==> config.mk <==
export PLATFORM = ihp-sg13g2
export DESIGN_NAME = trace_filter_prog
export DESIGN_NICKNAME = d
export VERILOG_FILES = /design/src/rtl/trace_filter_prog.sv
export SDC_FILE = /design/constraint.sdc
export NUM_CORES = 1
export LEC_CHECK = 0
export ABC_CLOCK_PERIOD_IN_PS = 15550
export BUFFER_PORTS_ARGS = -buffer_cell sg13g2_buf_2
export CAP_MARGIN = 5
export CORE_MARGIN = 24
export CORE_UTILIZATION = 41
export CTS_CLUSTER_SIZE = 6
export DETAILED_ROUTE_END_ITERATION = 6
export GPL_TIMING_DRIVEN = 1
export PLACE_DENSITY = 0.71
export RECOVER_POWER = 100
export SLEW_MARGIN = 10
export SYNTH_ARGS = -nofsm -noshare
export SYNTH_HDL_FRONTEND = slang
export SYNTH_SLANG_ARGS = --single-unit
==> constraint.sdc <==
create_clock -name clk -period 15.55 [get_ports clk]
set_input_delay 3.11 -clock clk [delete_from_list [all_inputs] [get_ports clk]]
set_output_delay 3.11 -clock clk [all_outputs]
set_load 0.05 [all_outputs]
==> src/rtl/trace_filter_prog.sv <==
// Trace instruction filter: fixed control-flow decode plus programmable mask/value rules,
// one-stage valid/ready output register. Optional counters under `TRACE_FILTER_STATS_EN.
module trace_filter_prog #(
    parameter int PC_WIDTH  = 64,
    parameter int NUM_RULES = 4,
    parameter int CNT_WIDTH = 32,
    localparam int IDX_W    = (NUM_RULES > 1) ? $clog2(NUM_RULES) : 1
) (
    input  logic                 clk,
    input  logic                 rst,
    input  logic                 in_valid,
    output logic                 in_ready,
    input  logic [PC_WIDTH-1:0]  in_pc,
    input  logic [31:0]          in_instr,
    input  logic [1:0]           mode,
    input  logic                 cfg_we,
    input  logic [IDX_W-1:0]     cfg_idx,
    input  logic                 cfg_en,
    input  logic [31:0]          cfg_mask,
    input  logic [31:0]          cfg_value,
    output logic                 out_valid,
    input  logic                 out_ready,
    output logic [PC_WIDTH-1:0]  out_pc,
    output logic [31:0]          out_instr,
    input  logic                 stats_clr,
    output logic [CNT_WIDTH-1:0] kept_cnt,
    output logic [CNT_WIDTH-1:0] drop_cnt
);

    logic                r_rule_en    [NUM_RULES];
    logic [31:0]         r_rule_mask  [NUM_RULES];
    logic [31:0]         r_rule_value [NUM_RULES];
    logic                r_out_valid;
    logic [PC_WIDTH-1:0] r_out_pc;
    logic [31:0]         r_out_instr;

    logic w_acc;
    logic w_fix;
    logic w_rul;
    logic w_keep;

    function automatic logic f_fix(input logic [31:0] ins);
        logic w_op32;
        logic w_wfi;
        logic w_cq1;
        logic w_cjr;
        w_op32 = (ins[6:0] == 7'b1100011) || (ins[6:0] == 7'b1101111) ||
                 (ins[6:0] == 7'b1100111);
        w_wfi  = (ins == 32'h1050_0073);
        w_cq1  = (ins[1:0] == 2'b01) &&
                 ((ins[15:13] == 3'b001) || (ins[15:13] == 3'b101) ||
                  (ins[15:13] == 3'b110) || (ins[15:13] == 3'b111));
        w_cjr  = (ins[1:0] == 2'b10) && (ins[15:13] == 3'b100) &&
                 (ins[11:7] != 5'd0) && (ins[6:2] == 5'd0);
        return w_op32 | w_wfi | w_cq1 | w_cjr;
    endfunction

    assign in_ready = ~r_out_valid | out_ready;
    assign w_acc    = in_valid & in_ready;
    assign w_fix    = f_fix(in_instr);

    always_comb begin
        w_rul = 1'b0;
        for (int unsigned i = 0; i < NUM_RULES; i++) begin
            if (r_rule_en[i] && ((in_instr & r_rule_mask[i]) == r_rule_value[i])) begin
                w_rul = 1'b1;
            end
        end
    end

    always_comb begin
        w_keep = 1'b1;
        case (mode)
            2'b00:   w_keep = 1'b1;
            2'b01:   w_keep = w_fix;
            2'b10:   w_keep = w_rul;
            default: w_keep = w_fix | w_rul;
        endcase
    end

    // Rule writes land after the edge, so an item accepted in the same cycle sees old contents.
    always_ff @(posedge clk or posedge rst) begin
        if (rst) begin
            for (int unsigned i = 0; i < NUM_RULES; i++) begin
                r_rule_en[i]    <= 1'b0;
                r_rule_mask[i]  <= '0;
                r_rule_value[i] <= '0;
            end
        end else if (cfg_we) begin
            for (int unsigned i = 0; i < NUM_RULES; i++) begin
                if (cfg_idx == IDX_W'(i)) begin
                    r_rule_en[i]    <= cfg_en;
                    r_rule_mask[i]  <= cfg_mask;
                    r_rule_value[i] <= cfg_value;
                end
            end
        end
    end

    always_ff @(posedge clk or posedge rst) begin
        if (rst) begin
            r_out_valid <= 1'b0;
            r_out_pc    <= '0;
            r_out_instr <= '0;
        end else if (w_acc && w_keep) begin
            r_out_valid <= 1'b1;
            r_out_pc    <= in_pc;
            r_out_instr <= in_instr;
        end else if (r_out_valid && out_ready) begin
            r_out_valid <= 1'b0;
        end
    end

    assign out_valid = r_out_valid;
    assign out_pc    = r_out_pc;
    assign out_instr = r_out_instr;

`ifdef TRACE_FILTER_STATS_EN
    logic [CNT_WIDTH-1:0] r_kept_cnt;
    logic [CNT_WIDTH-1:0] r_drop_cnt;

    always_ff @(posedge clk or posedge rst) begin
        if (rst) begin
            r_kept_cnt <= '0;
            r_drop_cnt <= '0;
        end else if (stats_clr) begin
            r_kept_cnt <= '0;
            r_drop_cnt <= '0;
        end else begin
            if (w_acc && w_keep && (r_kept_cnt != '1)) begin
                r_kept_cnt <= r_kept_cnt + 1'b1;
            end
            if (w_acc && !w_keep && (r_drop_cnt != '1)) begin
                r_drop_cnt <= r_drop_cnt + 1'b1;
            end
        end
    end

    assign kept_cnt = r_kept_cnt;
    assign drop_cnt = r_drop_cnt;
`else
    logic w_unused_stats_clr;
    assign w_unused_stats_clr = stats_clr;
    assign kept_cnt = '0;
    assign drop_cnt = '0;
`endif

endmodule
==> impl_metrics.yaml, run 1 <==
critical_path:
  crit_chain: "buf_2 -> nor2b_1 -> inv_1 -> buf_1"
  crit_arrival_ps: 3510
  startpoint_type: "input pin"
  slowest_delay_ps: 200
  crit_type: "in2out"
  worst-path-max-fanout: 2
  reg2reg_from: "r_rule_mask[53]$_DFFE_PP0P_"
  startpoint: "out_ready"
  cp_slowest_cell: "buf_1"
  required_ps: 12440
  cp_num_buf_inv: 3
  critPathCaptureType: "output pin"
  crit_family: "buffers and inverters"
sta:
  finalCritPeriodShare_pct: 42.5
  drv_fanout: 1
  setup_viol: 0
  rsz0062_at_grt: "false"
  skew_ps: 6.28
  min_period_ps: 6620
  hold_viol_final: 0
  maxSlewHeadroom_pct: 74.7
  max_freq_mhz: 151
  tightest_slew_ps: 633
  slew_viol_final: 0
  fin_setup_tns_ps: 0
  setup_ws_ps: 8930
  hold_ws_ps: 313
min_path:
  min_path_type: "reg2reg"
  hp-start: "out_instr[22]$_DFFE_PP0P_"
logic_synthesis:
  yosys_most_used_dff: "dfrbpq_1"
  yosys.area.top_type: "dfrbpq_1"
  yosysTopAreaCellShare_pct: 59.3
  synth_area_um2: 29500
  synth-simple-area-share_pct: 6.31
  ys_types: 34
  synth.most_common_cell: "dfrbpq_1"
  synthTopCellsByCount: "357 x dfrbpq_1, 350 x mux2_1, 134 x nand2_1"
  synth_area_leaders: "dfrbpq_1 59%, mux2_1 22%, xor2_1 4.3%"
  ys_ff_latch: 357
  synthXorXnorAreaFrac_pct: 5.66
  synth_comb_area_leader: "multiplexers"
  synth-compound-area-share_pct: 0.651
  syn_inst: 1205
  avgSynthCellArea_um2: 24.5
  yosysSeqAreaShare_pct: 59.3
  synthMuxAreaShare_pct: 22.0
  ys_warn_count: 1
grt:
  grt_pass1_vias: 11315
  grt_pass1_wl_mm: 91.5
  grt.total_usage_pct: 8.20
  grt-ovfl-total: 0
  antenna_found_initial: 0
  grt_max_degree: 17
clock_network:
  htreeDepth: 4
  clk_latency_ps: 400
  clock-sinks: 357
  cts_setup_buffers: 0
  cts-buffers-inserted: 77
  cts_hold_buf: 0
  clkTransAtPathRegs_ps: 20
  cts_tree: "done"
  clockBufferDepth: 3
  root_buffer: "buf_8"
  cts_resized: 0
die:
  die_h_um: 316
  core_area_um2: 70900
  rows: 70
  initial_core_util_pct: 41.6
  dieArea_um2: 100000
  die_w_um: 316
  io_pins: 333
  nWellTaps: 0
routing:
  wl_mm: 64.1
  drc: 0
  dr_wl_metal3_mm: 32.2
  avgViaCountPerCell: 6.28
  num_vias: 10006
  final_antenna_net_count: 0
  drt-initial-drc-count: 395
  avgRoutedWirePerCell_um: 40.2
  first_pass_iters: 4
  wl_metal2_mm: 30.1
  routed-wl-metal4_mm: 1.65
pwr:
  power_density_nw_per_um2: 88.9
  ir_drop_v: 0.00106
  p_leak_nw: 2530
run_status:
  violations: "fanout limit"
  outcome: "complete, but fails checks"
final_layout:
  syn_to_final_growth_pct: 18.3
  diodes: 0
  drive_gt1_share_pct: 16.3
  nets: 1761
  fin_util_pct: 49.2
placed_design:
  io_buffers: 267
  place_ws_ps: 8950
  place.gp.congestion: 0.570
  dp_hpwl_mm: 51.3
flow_run:
  drv_cap: 0
where the power goes:
group | internal [W] | total, W | switching, W
logic | 0.000180 | 0.000467 | 0.000287
clock network | 0.000755 | 0.00107 | 0.000317
registers | 0.00149 | 0.00156 | 0.0000705
total | 0.00242 | 0.00310 | 0.000675
final timing paths:
| path | end | slack (ps) | cells after the start |
|---|---|---|---|
| hold reg to reg | out_instr[22]$_DFFE_PP0P_ | 310 | 1 |
| hold / removal | out_instr[22]$_DFFE_PP0P_ | 310 | 1 |
| setup reg to reg | out_pc[50]$_DFFE_PP0P_ | 11960 | 14 |
| min in group asynchronous | r_rule_mask[42]$_DFFE_PP0P_ | 2940 | 2 |
| max in group asynchronous | out_pc[61]$_DFFE_PP0P_ | 10610 | 10 |
| setup / recovery | in_ready | 8930 | 4 |
placed cells by master, fill, tap and decap left out, drive strengths merged, types with 2 or more instances in the layout:
master	Yosys	layout
or2	3	3
dfrbpq	357	357
a21o	2	2
nor3	6	6
inv	7	7
nand2b	5	5
a22oi	4	4
nand3	11	11
xor2	88	88
a21oi	3	3
mux2	357	357
nand2	134	134
or4	2	2
tielo	1	64
nor2b	5	5
nor2	3	3
and2	2	2
nand4	26	26
nor4	17	17
o21ai	9	9
xnor2	27	27
buf	133	458
registers in the layout (all words and copies together), names as in the netlist:
signal / cells
out_pc: 64
out_instr: 32
r_rule_value: 128
out_valid: 1
r_rule_mask: 128
r_rule_en: 4
through the flow:
stage | area (um^2) | std cells | power, W
finish | 34900 | 1593 | 0.00310
global placement | 31400 | 1511 | 0.00205
CTS | 35100 | 1593 | 0.00313
detailed placement | 31400 | 1511 | 0.00205
floorplan | 30000 | 1268 | 0.00193
global route | 34900 | 1593 | 0.00319
routing by layer:
metal | track usage [%] | vias to the layer above | share of wire (%)
Metal1 | - | 5089 | -
Metal2 | 17.8 | 4794 | 47
Metal3 | 14.8 | 117 | 50
Metal4 | 0.321 | 6 | 2.6
Metal5 | 0.0896 | - | 0.21
kinds of logic (layout without fill, tap and decap cells):
group / Yosys count / in the layout
multiplexers: 357 / 357
flip-flops: 357 / 357
AND/OR/NAND/NOR: 216 / 216
buffers and inverters: 140 / 465
XOR/XNOR: 115 / 115
AO/OA/AOI/OAI: 19 / 19
other: 1 / 64
area by class of cell:
type / count / area, um^2
clock buffer: 82 / 3680
sequential: 357 / 17500
fill: 3781 / 36000
multi-input combinational: 707 / 10200
timing repair buffer: 376 / 3030
tie: 64 / 464
inverter: 7 / 38.1
(Power assumes the default switching activity.)
==> inputs of run 2 (changes only) <==
--- a/config.mk
+++ b/config.mk
@@ -5,7 +5,8 @@
 export SDC_FILE = /design/constraint.sdc
 export NUM_CORES = 1
 export LEC_CHECK = 0
-export ABC_CLOCK_PERIOD_IN_PS = 15550
+export ABC_AREA = 1
+export ABC_CLOCK_PERIOD_IN_PS = 5600
 export BUFFER_PORTS_ARGS = -buffer_cell sg13g2_buf_2
 export CAP_MARGIN = 5
 export CORE_MARGIN = 24
@@ -13,7 +14,7 @@
 export CTS_CLUSTER_SIZE = 6
 export DETAILED_ROUTE_END_ITERATION = 6
 export GPL_TIMING_DRIVEN = 1
-export PLACE_DENSITY = 0.71
+export PLACE_DENSITY = 0.73
 export RECOVER_POWER = 100
 export SLEW_MARGIN = 10
 export SYNTH_ARGS = -nofsm -noshare
==> constraint.sdc (replaced) <==
create_clock -name clk -period 5.6 [get_ports clk]
set_input_delay 1.12 -clock clk [delete_from_list [all_inputs] [get_ports clk]]
set_output_delay 1.12 -clock clk [all_outputs]
set_load 0.05 [all_outputs]
==> run 2 against run 1 <==
  * The run still ends with fanout limit unresolved
  * Wire length up 19%
  * Hold slack worse by 30 ps
  * First-iteration DRC count increased by 120%
  * Global-route usage is 0.87 points higher
  * Power grew to 2.7 times the previous value
  * Clock-buffer cell count unchanged
  * Combinational power grew 140%
==> impl_metrics.yaml, run 2 <==
routing:
  avgViaCountPerCell: 5.97
  drc: 0
  first_pass_iters: 5
  routed-wl-metal4_mm: 2.22
  avgRoutedWirePerCell_um: 31.8
  wl_metal2_mm: 36.6
  drt-initial-drc-count: 872
  num_vias: 14270
  final_antenna_net_count: 0
  dr_wl_metal3_mm: 37.1
  wl_mm: 76.0
critical_path:
  worst-path-max-fanout: 8
  required_ps: 5790
  crit_arrival_ps: 3590
  startpoint_type: "input pin"
  critPathCaptureType: "flop"
  crit_type: "in2reg"
logic_synthesis:
  syn_inst: 1973
  synth_area_um2: 31600
  ys_ff_latch: 357
  avgSynthCellArea_um2: 16.0
  yosys.area.top_type: "dfrbpq_1"
  yosysSeqAreaShare_pct: 55.3
  synth.most_common_cell: "nand2_1"
  ys_warn_count: 1
  ys_types: 30
  synthTopCellsByCount: "601 x nand2_1, 357 x dfrbpq_1, 271 x o21ai_1"
  yosys_most_used_dff: "dfrbpq_1"
  synth_area_leaders: "dfrbpq_1 55%, nand2_1 14%, o21ai_1 7.8%"
  yosysTopAreaCellShare_pct: 55.3
sta:
  maxSlewHeadroom_pct: 82.3
  setup_viol: 0
  finalCritPeriodShare_pct: 60.7
  rsz0062_at_grt: "false"
  hold_viol_final: 0
  min_period_ps: 3400
  skew_ps: 9.20
  tightest_slew_ps: 444
  drv_fanout: 1
  slew_viol_final: 0
  max_freq_mhz: 294
  fin_setup_tns_ps: 0
final_layout:
  seq_area_um2: 17500
  drive_gt1_share_pct: 13.7
  multi_input_area_um2: 11300
  final_cell_mix: "625 x nand2_1, 357 x dfrbpq_1, 296 x buf_1"
  nets: 2559
  diodes: 0
  final_common_cell: "nand2_1"
  syn_to_final_growth_pct: 17.5
  fin_util_pct: 49.2
  fillers: 4348
  fin_area_um2: 37200
  fin_cells: 2391
clock_network:
  cts_setup_buffers: 0
  cts_tree: "done"
  cts_resized: 0
  clock-sinks: 357
  clk_latency_ps: 320
  cts_hold_buf: 0
  root_buffer: "buf_16"
  clkTransAtPathRegs_ps: 20
  htreeDepth: 4
  cts-buffers-inserted: 77
  clockBufferDepth: 3
pwr:
  switching_share_pct: 22.2
  p_leak_nw: 2630
  p_int_w: 0.00641
  ir_drop_v: 0.00921
  clkPwrFrac_pct: 36.4
  p_comb_share_pct: 13.3
  p_seq_share_pct: 50.3
  power_density_nw_per_um2: 222
  p_sw_w: 0.00183
die:
  rows: 72
  die_w_um: 326
  nWellTaps: 0
  dieArea_um2: 106000
  io_pins: 333
  die_h_um: 326
  core_area_um2: 75500
  initial_core_util_pct: 41.9
placed_design:
  place_area_um2: 33700
  place.gp.congestion: 0.614
  place_inst: 2309
  dp_hpwl_mm: 61.3
  io_buffers: 267
run_status:
  outcome: "complete, but fails checks"
  violations: "fanout limit"
grt:
  grt.total_usage_pct: 9.07
  grt_max_degree: 17
  grt_pass1_vias: 14605
  grt_pass1_wl_mm: 110
  antenna_found_initial: 0
  grt-ovfl-total: 0
flow_run:
  drv_cap: 0
min_path:
  min_path_type: "reg2reg"
[run 2: changes by cell type after synthesis, sizes merged, moves of 22 or more]
cell   change
nand2    +561
xor2      -47
nand3    +120
nor2      +73
nand4     -22
buf       +56
inv      +104
o21ai    +262
mux2     -357
[run 2: worst paths after layout]
kind | from | to | slack, ps | cells after the start
setup reg to reg | r_rule_mask[95]$_DFFE_PP0P_ | out_pc[5]$_DFFE_PP0P_ | 3060 | 17
hold reg to reg | out_pc[13]$_DFFE_PP0P_ | out_pc[13]$_DFFE_PP0P_ | 280 | 2
setup / recovery | in_instr[18] | out_pc[5]$_DFFE_PP0P_ | 2200 | 18
min in group asynchronous | rst | r_rule_value[8]$_DFFE_PP0P_ | 1230 | 2
max in group asynchronous | rst | r_rule_value[120]$_DFFE_PP0P_ | 3060 | 8
hold / removal | out_pc[13]$_DFFE_PP0P_ | out_pc[13]$_DFFE_PP0P_ | 280 | 2
[run 2: critical path: stages]
cell and delay, ps:
buf_1 100, buf_1 240, a21o_1 220, nand3_1 100, nor2_1 160, nand2_1 110, nor3_1 130, nor2_1 70
nand2_1 110, nand2_2 60, nand2_1 130, buf_1 170, buf_1 170, buf_1 170, buf_1 180, buf_1 190
nand3_1 110, nand2_1 60
[run 2: routing by layer]
metal | up-vias | global-route usage (%) | share of wire, %
Metal4 | 6 | 0.0752 | 2.9
Metal2 | 6703 | 20.7 | 48
Metal1 | 7263 | - | -
Metal3 | 298 | 16.0 | 49
Metal5 | - | 0 | 0.078
[run 2: cell type report]
cell class	count	area share, %
repair buffers	462	9.83
multi-input cells	1315	30.3
tie cells	64	1.25
clock buffers	82	9.95
inverters	111	1.63
flip-flops and latches	357	47.1
[run 2: per-stage QoR]
step	worst slack [ps]	hold slack [ps]	total power, W
3_3_place_gp	2140	275	0.00526
6_report	2200	283	0.00825
3_5_place_dp	2100	278	0.00529
2_1_floorplan	1240	266	0.00496
4_1_cts	2440	286	0.00828
5_1_grt	2050	291	0.00848
[run 2: cell families after synthesis]
family | share of synthesized area [%]
and+or+nand+nor | 24.4
DFF | 55.3
buffers and inverters | 8.78
AOI/OAI and AO/OA | 8.37
xor gates and xnor gates | 3.08
other | 0.0230
[run 2: power groups by stage]
| stage | logic [W] | clock network [W] | registers, W |
|---|---|---|---|
| finish | 0.00110 | 0.00300 | 0.00415 |
| global route | 0.00119 | 0.00311 | 0.00417 |
| CTS | 0.00113 | 0.00300 | 0.00415 |
| detailed placement | 0.00112 | 0 | 0.00417 |
| global placement | 0.00110 | 0 | 0.00415 |
| floorplan | 0.000569 | 0 | 0.00439 |
==> inputs of run 3 (changes only) <==
--- a/config.mk
+++ b/config.mk
@@ -5,8 +5,8 @@
 export SDC_FILE = /design/constraint.sdc
 export NUM_CORES = 1
 export LEC_CHECK = 0
-export ABC_AREA = 1
-export ABC_CLOCK_PERIOD_IN_PS = 5600
+export ABC_AREA = 0
+export ABC_CLOCK_PERIOD_IN_PS = 3400
 export BUFFER_PORTS_ARGS = -buffer_cell sg13g2_buf_2
 export CAP_MARGIN = 5
 export CORE_MARGIN = 24
@@ -14,7 +14,7 @@
 export CTS_CLUSTER_SIZE = 6
 export DETAILED_ROUTE_END_ITERATION = 6
 export GPL_TIMING_DRIVEN = 1
-export PLACE_DENSITY = 0.73
+export PLACE_DENSITY = 0.71
 export RECOVER_POWER = 100
 export SLEW_MARGIN = 10
 export SYNTH_ARGS = -nofsm -noshare
==> constraint.sdc (replaced) <==
create_clock -name clk -period 3.4 [get_ports clk]
set_input_delay 0.68 -clock clk [delete_from_list [all_inputs] [get_ports clk]]
set_output_delay 0.68 -clock clk [all_outputs]
set_load 0.05 [all_outputs]
==> run 3 against run 2 <==
  * The run still ends with fanout limit unresolved
  * Register-to-register slack worse by 2300 ps
  * Die area decreased by 5.7%
  * Wire length decreased by 14%
  * Critical path type unchanged
  * Critical endpoint is now out_pc[59]$_DFFE_PP0P_
==> impl_metrics.yaml, run 3 (synthesis results as in run 1) <==
critical_path:
  crit_type: "in2reg"
  cp_num_buf_inv: 4
  startpoint_type: "input pin"
  reg2reg_to: "out_pc[59]$_DFFE_PP0P_"
  required_ps: 3680
  endpoint: "out_pc[59]$_DFFE_PP0P_"
  crit_arrival_ps: 3110
  cp_num_cells: 12
  crit_family: "simple AND/OR/NAND/NOR gates"
  cp_slowest_cell: "nor3_1"
  critPathCaptureType: "flop"
  reg2reg_from: "r_rule_mask[2]$_DFFE_PP0P_"
  cpMostUsedCell: "buf_8"
  crit_chain: "buf_2 -> nand2_1 -> xnor2_1 -> nor4_1 -> nand4_1 -> or3_1 -> and4_1 -> nor3_1 -> buf_8 -> buf_8 -> buf_1 -> mux2_2"
  slowest_delay_ps: 420
  reg2reg_depth: 11
  startpoint: "in_instr[2]"
  r2r_slack_ps: 800
  worst-path-max-fanout: 8
final_layout:
  fillers: 3777
  seq_area_um2: 17500
  final_cell_mix: "357 x dfrbpq_1, 350 x mux2_1, 221 x buf_1"
  syn_to_final_growth_pct: 18.9
  multi_input_area_um2: 10200
  drive_gt1_share_pct: 16.6
  final_common_cell: "dfrbpq_1"
  diodes: 0
  nets: 1778
clock_network:
  clk_latency_ps: 400
  clockBufferDepth: 3
  cts_resized: 0
  cts_tree: "done"
  clock-sinks: 357
  clkTransAtPathRegs_ps: 20
  cts_setup_buffers: 0
  cts-buffers-inserted: 77
  cts_hold_buf: 0
  htreeDepth: 4
  root_buffer: "buf_8"
placed_design:
  io_buffers: 267
  place.gp.congestion: 0.587
  dp_hpwl_mm: 52.6
sta:
  max_freq_mhz: 353
  drv_fanout: 1
  rsz0062_at_grt: "false"
  min_period_ps: 2830
  maxSlewHeadroom_pct: 75.7
  finalCritPeriodShare_pct: 83.4
  fin_setup_tns_ps: 0
  tightest_slew_ps: 609
  skew_ps: 8.12
  hold_viol_final: 0
  setup_viol: 0
  slew_viol_final: 0
routing:
  drc: 0
  routed-wl-metal4_um: 377
  wl_mm: 65.3
  wl_metal2_mm: 31.6
  avgViaCountPerCell: 6.24
  first_pass_iters: 4
  avgRoutedWirePerCell_um: 40.6
  num_vias: 10040
  final_antenna_net_count: 0
  dr_wl_metal3_mm: 33.3
  drt-initial-drc-count: 345
flow_run:
  drv_cap: 0
die:
  die_w_um: 316
  rows: 70
  io_pins: 333
  initial_core_util_pct: 41.6
  core_area_um2: 70900
  dieArea_um2: 100000
  nWellTaps: 0
  die_h_um: 316
min_path:
  min_path_type: "reg2reg"
  min_path_cells: 1
grt:
  antenna_found_initial: 0
  grt_max_degree: 17
  grt.total_usage_pct: 8.30
  grt_pass1_wl_mm: 91.8
  grt_pass1_vias: 11181
  grt-ovfl-total: 0
pwr:
  p_leak_nw: 2520
  power_density_nw_per_um2: 405
  finalPower_w: 0.0142
  ir_drop_v: 0.00658
run_status:
  outcome: "complete, but fails checks"
  violations: "fanout limit"
## run 3: worst min-delay path by stage
stage | startpoint | end | slack (ps)
floorplan | r_rule_en[1]$_DFFE_PP0P_ | r_rule_en[1]$_DFFE_PP0P_ | 300
global placement | out_instr[16]$_DFFE_PP0P_ | out_instr[16]$_DFFE_PP0P_ | 310
detailed placement | out_pc[46]$_DFFE_PP0P_ | out_pc[46]$_DFFE_PP0P_ | 310
CTS | out_instr[8]$_DFFE_PP0P_ | out_instr[8]$_DFFE_PP0P_ | 320
global route | out_pc[17]$_DFFE_PP0P_ | out_pc[17]$_DFFE_PP0P_ | 320
finish | out_instr[5]$_DFFE_PP0P_ | out_instr[5]$_DFFE_PP0P_ | 310
## run 3: stage by stage
stage          setup WS [ps]  cell area, um^2  util (%)  hold slack (ps)  cells
6_report                 565            35100      49.5              312   1610
5_1_grt                  411            35100      49.5              319   1610
4_1_cts                  901            35300      49.8              316   1610
3_5_place_dp             467            31600      44.6              309   1528
3_3_place_gp             518            31600      44.6              307   1528
2_1_floorplan            965            30000         -              299   1268
## run 3: routing by layer
layer / vias up / global-route usage (%) / share of wire, %
Metal5: - / 0 / 0
Metal4: 0 / 0 / 0.58
Metal3: 59 / 15.2 / 51
Metal2: 4847 / 18.3 / 48
Metal1: 5134 / - / -
## run 3: power breakdown
part           switching, W  internal, W
combinational       0.00132     0.000830
clock               0.00146      0.00345
sequential         0.000326      0.00681
## run 3: area by class of cell
type / count / share of cell area, %
Sequential cell: 357 / 49.8
Multi-Input combinational cell: 707 / 29.1
Clock buffer: 82 / 10.5
Timing Repair Buffer: 393 / 9.18
Tie cell: 64 / 1.32
Inverter: 7 / 0.109
